$ cat src/rtl/pkt_tx.sv
// Packet transmitter: buffers a payload, then sends header, payload and parity to a router.
// Optional macro PKT_TX_PARITY_CORRUPT_EN adds corrupt_parity to invert the parity byte.
module pkt_tx (
  input  logic       clk,
  input  logic       reset,
  input  logic       start,
  input  logic [1:0] dest,
  input  logic [5:0] len,
`ifdef PKT_TX_PARITY_CORRUPT_EN
  input  logic       corrupt_parity,
`endif
  input  logic [7:0] pld_data,
  input  logic       pld_valid,
  output logic       pld_ready,
  input  logic       busy,
  input  logic       err,
  output logic       pkt_valid,
  output logic [7:0] data_out,
  output logic       tx_busy,
  output logic       done,
  output logic       reject,
  output logic       err_seen
);

  typedef enum logic [2:0] {IDLE, LOAD, HDR, PLD, PAR, CHK} state_t;

  state_t     state_q, state_d;
  logic [1:0] dest_q, dest_d;
  logic [5:0] len_q, len_d;
  logic [5:0] idx_q, idx_d;
  logic [7:0] par_q, par_d;
  logic [1:0] chk_q, chk_d;
  logic       inv_q, inv_d;
  logic       done_q, done_d;
  logic       reject_q, reject_d;
  logic       err_seen_q, err_seen_d;
  logic       buf_we;
  logic [7:0] buf_q [64];

  always_comb begin
    state_d    = state_q;
    dest_d     = dest_q;
    len_d      = len_q;
    idx_d      = idx_q;
    par_d      = par_q;
    chk_d      = chk_q;
    inv_d      = inv_q;
    done_d     = 1'b0;
    reject_d   = 1'b0;
    err_seen_d = err_seen_q;
    buf_we     = 1'b0;
    case (state_q)
      IDLE: begin
        if (start) begin
          if (dest != 2'd3 && len != 6'd0) begin
            dest_d     = dest;
            len_d      = len;
            idx_d      = 6'd0;
            par_d      = {len, dest};
            err_seen_d = 1'b0;
`ifdef PKT_TX_PARITY_CORRUPT_EN
            inv_d      = corrupt_parity;
`else
            inv_d      = 1'b0;
`endif
            state_d    = LOAD;
          end else begin
            reject_d = 1'b1;
          end
        end
      end
      LOAD: begin
        if (pld_valid) begin
          buf_we = 1'b1;
          par_d  = par_q ^ pld_data;
          if (idx_q == len_q - 6'd1) begin
            idx_d   = 6'd0;
            state_d = HDR;
          end else begin
            idx_d = idx_q + 6'd1;
          end
        end
      end
      HDR: begin
        if (!busy) state_d = PLD;
      end
      PLD: begin
        if (!busy) begin
          if (idx_q == len_q - 6'd1) begin
            idx_d   = 6'd0;
            state_d = PAR;
          end else begin
            idx_d = idx_q + 6'd1;
          end
        end
      end
      PAR: begin
        if (!busy) begin
          chk_d   = 2'd0;
          state_d = CHK;
        end
      end
      CHK: begin
        if (err) err_seen_d = 1'b1;
        // Three fixed cycles for the router to report a parity error
        if (chk_q == 2'd2) begin
          done_d  = 1'b1;
          state_d = IDLE;
        end else begin
          chk_d = chk_q + 2'd1;
        end
      end
      default: state_d = IDLE;
    endcase
  end

  always_ff @(posedge clk or posedge reset) begin
    if (reset) begin
      state_q    <= IDLE;
      dest_q     <= 2'd0;
      len_q      <= 6'd0;
      idx_q      <= 6'd0;
      par_q      <= 8'h00;
      chk_q      <= 2'd0;
      inv_q      <= 1'b0;
      done_q     <= 1'b0;
      reject_q   <= 1'b0;
      err_seen_q <= 1'b0;
    end else begin
      state_q    <= state_d;
      dest_q     <= dest_d;
      len_q      <= len_d;
      idx_q      <= idx_d;
      par_q      <= par_d;
      chk_q      <= chk_d;
      inv_q      <= inv_d;
      done_q     <= done_d;
      reject_q   <= reject_d;
      err_seen_q <= err_seen_d;
    end
  end

  // Payload store needs no reset; contents after an abort are never read
  always_ff @(posedge clk) begin
    if (buf_we) buf_q[idx_q] <= pld_data;
  end

  // Router-facing outputs decode registered state only
  always_comb begin
    pkt_valid = 1'b0;
    data_out  = 8'h00;
    case (state_q)
      HDR: begin
        pkt_valid = 1'b1;
        data_out  = {len_q, dest_q};
      end
      PLD: begin
        pkt_valid = 1'b1;
        data_out  = buf_q[idx_q];
      end
      PAR:     data_out = par_q ^ {8{inv_q}};
      default: data_out = 8'h00;
    endcase
  end

  assign pld_ready = (state_q == LOAD);
  assign tx_busy   = (state_q != IDLE);
  assign done      = done_q;
  assign reject    = reject_q;
  assign err_seen  = err_seen_q;

endmodule

$ cat config.mk
export PLATFORM = asap7
export DESIGN_NAME = pkt_tx
export DESIGN_NICKNAME = d
export VERILOG_FILES = /design/src/rtl/pkt_tx.sv
export SDC_FILE = /design/constraint.sdc
export NUM_CORES = 1
export LEC_CHECK = 0
export BUFFER_PORTS_ARGS = -buffer_cell BUFx2_ASAP7_75t_R
export CAP_MARGIN = 20
export CORE_MARGIN = 1
export CORE_UTILIZATION = 40
export CORNER = WC
export CTS_CLUSTER_DIAMETER = 25
export DETAILED_ROUTE_END_ITERATION = 6
export PLACE_DENSITY = 0.62
export SLEW_MARGIN = 10
export SYNTH_ARGS = -nofsm -noshare
export SYNTH_HDL_FRONTEND = slang
export SYNTH_SLANG_ARGS = --single-unit
$ cat constraint.sdc
# times in ps, capacitances in fF
create_clock -name clk -period 946 [get_ports clk]
set_input_delay 94.6 -clock clk [delete_from_list [all_inputs] [get_ports clk]]
set_output_delay 94.6 -clock clk [all_outputs]
set_load 3 [all_outputs]
==> metrics.yaml, run 1 <==
logic_synthesis:
  ys_seq_elements: 542
  synth_area_leaders: "DFFHQNx1, AO21x1, NOR2x1"
  syn_area_per_cell_sq_um: 0.127
  netlist_top_cells_count: "AO21x1, NOR2x1, DFFHQNx1, NAND2x1, OA211x2"
  syn_inst: 2995
  yosysTopAreaCell: "DFFHQNx1"
  synthAdderAreaFrac_pct: 0
  synth_compound_area_share_pct: 24.5
  synthSimpleGateAreaFrac_pct: 24.5
  synth-seq-area-share_pct: 42.2
  synth_xor_area_share_pct: 0.295
  synth.most_common_cell: "AO21x1"
  synth_top_area_share_pct: 39.2
  synth_comb_area_leader: "compound AO/OA/AOI/OAI gates"
  synth.yosys.warnings: 1
  synthFlopType: "DFFHQNx1"
  synth_async_sr_flop_share_pct: 5.54
  yosysUniqueCellTypes: 42
  synth_area_sq_um: 381
sta:
  finalCritPeriodShare_pct: 97.3
  whs_ps: 10.2
  finalHoldViolations: 0
  finClkSkew_ps: 18.5
  fin_crit_ps: 920
  setup_ws_ps: 25.9
  totalNegativeSetupSlack_ps: 0
  max_slew_margin_pct: 19.2
  worstMarginPinSlew_ps: 259
  slew_viol_final: 0
  setup-violations-final: 0
  fmax_mhz: 1090
  grt_setup_unrepaired: "no"
clocking:
  cts_tree: "built"
  clk_latency_ps: 150
  cts_inserted_buffers: 31
  clock_tree.root_cell: "BUFx8"
  clk_pin_slew_ps: 26
  cts_resized: 0
  htree_levels: 1
  clk_path_buf_depth: 3
  cts.sinks: 542
routing:
  antenna_left: 0
  dr.pass1.iters: 5
  routed_wl_mm: 8.79
  vias: 25700
  drc: 0
  routed_via_density: 8.04
  drtIter0Drc: 581
  wl_per_cell_um: 2.74
die:
  row_count: 113
  dieArea_sq_um: 1080
  start_util_pct: 40.5
  core_area_sq_um: 939
  die_h_um: 32.8
  die_x_um: 32.8
  pin_count: 36
grt:
  grt-ovfl-total: 0
  grt_pass1_vias: 22400
  grt_pass1_wl_mm: 13.0
  grt_use_total_pct: 9.47
  grt_max_degree: 88
worst_hold_path:
  hold_class: "input port to register"
  whs_path_depth: 3
  whs_endpoint: "len_q[5]"
  min_from: "len[5]"
cells_and_area:
  antenna_cells: 0
  fill_cells: 4405
  area_growth_pct: 2.16
  register_area_sq_um: 161
  multi_input_area_sq_um: 187
  stdcell_area_sq_um: 389
  drive_above_1_share_pct: 20.7
  final_nets: 2918
place:
  place_ws_ps: 185
  placed_cell_area_sq_um: 374
  dpl.hpwl_mm: 5.57
  io_buffers: 35
  gp_congestion: 0.578
setup_path:
  crit_required_ps: 851
  cpPeakStageDelay_ps: 100
  start_kind: "register"
  worstSetupPathType: "register to output pin"
  worst-path-max-fanout: 44
  reg2reg_setup_slack_ps: 174
  path_cells: "BUFx6f > BUFx6f > BUFx24 > NAND2x1 > OA211x2 > OR3x1 > AO33x2 > OR3x1 > AO222x2 > BUFx2"
  rr_worst_depth: 9
  crit_buf_inv: 4
  path_delay_family: "buffers and inverters"
  cp-end-kind: "output pin"
  cp_num_cells: 10
  cp_slowest_cell: "DFFASRHQNx1"
  worstReg2RegEnd: "buf_q[6][6]"
  timing.critical_path.arrival_ps: 825
  timing.rr.start: "state_q[2]"
run:
  drv_cap: 0
pwr:
  p_per_area_nw_per_um2: 4600
  leakagePower_nw: 4780
  ir_drop_v: 0.00198
outcome:
  status: "complete, no violations"
==> cell type report <==
type	instances	share of cell area [%]
clock inverter	5	0.188
tap	283	2.12
multi-input combinational	1985	48.2
clock buffer	50	3.17
sequential	542	41.3
inverter	212	2.45
timing repair buffer	94	2.20
tie	30	0.338
==> routing by layer <==
layer  track usage, %  part of all wire (%)  up-vias  wire [um]
M1                  -                     -     9737          -
M2               23.9                    41    14500       3630
M3               19.2                    48     1422       4220
M4               1.34                   8.7      114        768
M5               1.50                   2.0        4        172
M6             0.0287                 0.023        0          2
M7            0.00516                     0        -          0
==> through the flow <==
| stage | std cells | utilization, % | power [mW] |
|---|---|---|---|
| 2_1_floorplan | 3024 | - | 1.30 |
| 3_3_place_gp | 3129 | 39.8 | 1.38 |
| 3_5_place_dp | 3129 | 39.8 | 1.39 |
| 4_1_cts | 3197 | 41.3 | 1.78 |
| 5_1_grt | 3201 | 41.4 | 1.84 |
| 6_report | 3201 | 41.4 | 1.79 |
==> power breakdown <==
group | switching (mW) | internal (mW) | leakage (nW)
Sequential | 0.0635 | 0.675 | 1770
Combinational | 0.330 | 0.313 | 2730
Clock | 0.187 | 0.215 | 270
==> registers in the layout (all words and copies together), names as in the netlist <==
name and flops:
reject 1, idx_q 6, len_q 6, state_q 3
dest_q 2, par_q 8, chk_q 2, done 1
err_seen 1, buf_q 512
==> worst max path at each step <==
stage             start     endpoint  slack, ps
3_5_place_dp   idx_q[0]  data_out[3]        185
5_1_grt        idx_q[0]  data_out[6]          6
4_1_cts        idx_q[0]  data_out[3]         18
3_3_place_gp   idx_q[0]  data_out[3]        188
2_1_floorplan  idx_q[0]  data_out[2]        345
6_report       idx_q[0]  data_out[6]         26
==> logic make-up after synthesis <==
family	after synthesis
AND/OR/NAND/NOR	1040
AO/OA/AOI/OAI	938
flip-flops	542
buffers and inverters	467
XOR/XNOR	7
other	1
==> repair_timing <==
action                     CTS  global route
hold buffers                13             1
hold endpoints to repair    43             1
setup endpoints to repair    0             6
setup buffers                0             1
==> worst min-delay path, delay by kind of cell <==
family | cells | cell delay (ps)
AOI/OAI and AO/OA | 1 | 36
buffers and inverters | 2 | 54
==> layout by cell type (no fill, tap or decap), types with 3 or more instances in the layout <==
| cell | instances |
|---|---|
| DFFHQNx1 | 512 |
| BUFx5 | 6 |
| AO21x1 | 571 |
| NAND2x1 | 232 |
| BUFx16f | 29 |
| OR2x2 | 10 |
| OAI21x1 | 32 |
| TIEHIx1 | 30 |
| OA21x2 | 36 |
| NOR2x1 | 520 |
| AND2x4 | 23 |
| AO33x2 | 13 |
| BUFx24 | 3 |
| DFFASRHQNx1 | 30 |
| XNOR2x2 | 6 |
| BUFx3 | 12 |
| INVx4 | 4 |
| BUFx2 | 72 |
| AO22x1 | 11 |
| OR4x1 | 13 |
| INVx1 | 205 |
| AO222x2 | 5 |
| BUFx8 | 3 |
| BUFx4f | 7 |
| AO21x2 | 32 |
| AND2x2 | 104 |
| OR3x1 | 78 |
| AO32x1 | 3 |
| AND4x1 | 5 |
| BUFx10 | 3 |
| BUFx6f | 9 |
| OA211x2 | 214 |
| AO221x1 | 7 |
| AND3x1 | 47 |
| OAI22x1 | 9 |
| AOI22x1 | 4 |
| INVx3 | 3 |
(Power assumes the default switching activity.)
==> run 2, diff against run 1 <==
ABC_CLOCK_PERIOD_IN_PS = 1025   (was unset)
clock period = 1025 ps   (was 946 ps; I/O delays follow)
==> metrics.yaml, run 2 (synthesized netlist as in run 1, its figures left out) <==
pwr:
  leakagePower_nw: 4760  # -0.29%
  ir_drop_v: 0.00160  # -20%
  p_per_area_nw_per_um2: 4270  # -7.1%
  p_total_mw: 1.66  # -7.3%
cells_and_area:
  multi_input_area_sq_um: 187  # unchanged
  fin_cells: 3193  # -0.25%
  layout_common_cells: "AO21x1, NOR2x1, DFFHQNx1"
  stdcell_area_sq_um: 388  # -0.20%
  largestRegisters: "buf_q x512, par_q x8"
  antenna_cells: 0  # unchanged
  fill_cells: 4435  # +0.68%
  largest_reg_flops: 512  # unchanged
  area_growth_pct: 1.95
  drive_above_1_share_pct: 20.5  # -0.22 points
  mostFrequentLayoutCell: "AO21x1"
  regMostFlops: "buf_q"
  register_area_sq_um: 161  # unchanged
  final_nets: 2908  # -0.34%
clocking:
  cts_resized: 0  # unchanged
  postCtsSetupRepairBufs: 0  # unchanged
  cts.sinks: 542  # unchanged
  clock_tree.root_cell: "BUFx8"
  cts_tree: "built"
  clk_latency_ps: 149  # about the same
  clk_path_buf_depth: 3  # unchanged
  htree_levels: 1  # unchanged
  cts_inserted_buffers: 31  # unchanged
  holdBufCountCts: 10  # -3
  clk_pin_slew_ps: 26  # about the same
die:
  pin_count: 36  # unchanged
  start_util_pct: 40.5  # unchanged
  die_x_um: 32.8  # unchanged
  die_h_um: 32.8  # unchanged
  row_count: 113  # unchanged
  dieArea_sq_um: 1080  # unchanged
  core_area_sq_um: 939  # unchanged
grt:
  grt-ovfl-total: 0  # unchanged
  grt_use_total_pct: 9.45  # -0.020 points
  grt_max_degree: 87  # -1.1%
  grt_pass1_wl_mm: 12.9  # -0.71%
  grt_pass1_vias: 22000  # -1.8%
place:
  place_inst: 3126  # -0.096%
  io_buffers: 35  # unchanged
  dpl.hpwl_mm: 5.49  # -1.5%
  gp_congestion: 0.563  # -2.5%
  placed_cell_area_sq_um: 373  # -0.13%
outcome:
  status: "complete, but fails checks"
  violations: "max-slew violations"
sta:
  finalHoldViolations: 0  # unchanged
  fmax_mhz: 1010
  grt_setup_unrepaired: "no"
  worstMarginPinSlew_ps: 338  # +79.4 ps
  slew_viol_final: 47  # +47
  setup-violations-final: 0  # unchanged
  totalNegativeSetupSlack_ps: 0  # unchanged
  finClkSkew_ps: 16.3  # -2.14 ps
  max_slew_margin_pct: -5.60  # -25 points
  finalCritPeriodShare_pct: 96.8
  fin_crit_ps: 992
setup_path:
  cp-end-kind: "output pin"
  crit_required_ps: 923  # +71 ps
  worst-path-max-fanout: 80  # +82%
  start_kind: "register"
  timing.critical_path.arrival_ps: 890  # +64 ps
  worstSetupPathType: "register to output pin"
routing:
  vias: 25600  # -0.47%
  wl_per_cell_um: 2.75  # +0.10%
  drtIter0Drc: 653  # +12%
  routed_via_density: 8.02  # -0.22%
  drc: 0  # unchanged
  routed_wl_mm: 8.77  # -0.15%
  dr.pass1.iters: 5  # unchanged
  antenna_left: 0  # unchanged
worst_hold_path:
  hold_class: "input port to register"
run:
  drv_cap: 0  # unchanged
==> run 2: cell types whose count changed in the layout (fill, tap and decap cells not counted), sizes merged <==
| cell | delta |
|---|---|
| CKINVDC | -1 |
| INV | +2 |
| BUF | -9 |
==> run 2: layer usage <==
| metal | part of all wire (%) | wire, um | track usage, % |
|---|---|---|---|
| M4 | 9.6 | 845 | 1.60 |
| M3 | 48 | 4170 | 19.3 |
| M2 | 41 | 3620 | 24.0 |
| M5 | 1.5 | 133 | 1.05 |
| M7 | 0 | 0 | 0 |
| M6 | 0.011 | 1 | 0 |
==> run 2: worst paths after layout <==
check	start	to	slack, ps	depth (start not counted)
hold reg to reg	chk_q[0]	chk_q[0]	95	1
min in group asynchronous	reset	par_q[0]	35	3
setup reg to reg	state_q[2]	buf_q[61][3]	241	9
setup / recovery	idx_q[0]	data_out[6]	33	9
max in group asynchronous	reset	chk_q[1]	930	3
hold / removal	start	reject	18	3
==> run 2: layout make-up <==
class	count	share of cell area, %
inverters	212	2.45
tie cells	30	0.338
well taps	283	2.13
flip-flops and latches	542	41.4
clock inverters	6	0.162
multi-input cells	1985	48.3
repair buffers	84	1.79
clock buffers	51	3.41
==> run 2: stage by stage <==
step	utilization [%]	hold WS (ps)	setup slack, ps
global placement	39.8	90.1	218
CTS	41.3	9.23	48.2
global route	41.3	8.35	20.8
detailed placement	39.8	94.4	216
finish	41.3	18.1	32.6
floorplan	-	87.1	416
==> run 2: power breakdown <==
| part | leakage, nW | switching (mW) | internal [mW] |
|---|---|---|---|
| registers | 1770 | 0.0592 | 0.623 |
| logic | 2690 | 0.302 | 0.280 |
| clock network | 293 | 0.174 | 0.215 |
| total | 4760 | 0.535 | 1.12 |
==> run 2: critical path: stages, from the launching register on <==
cell	delay (ps)
DFFASRHQNx1	128
BUFx6f	83
BUFx2	112
NAND2x1	22
OA211x2	61
OR3x1	53
AO33x2	65
OR3x1	45
AO222x2	66
BUFx2	41
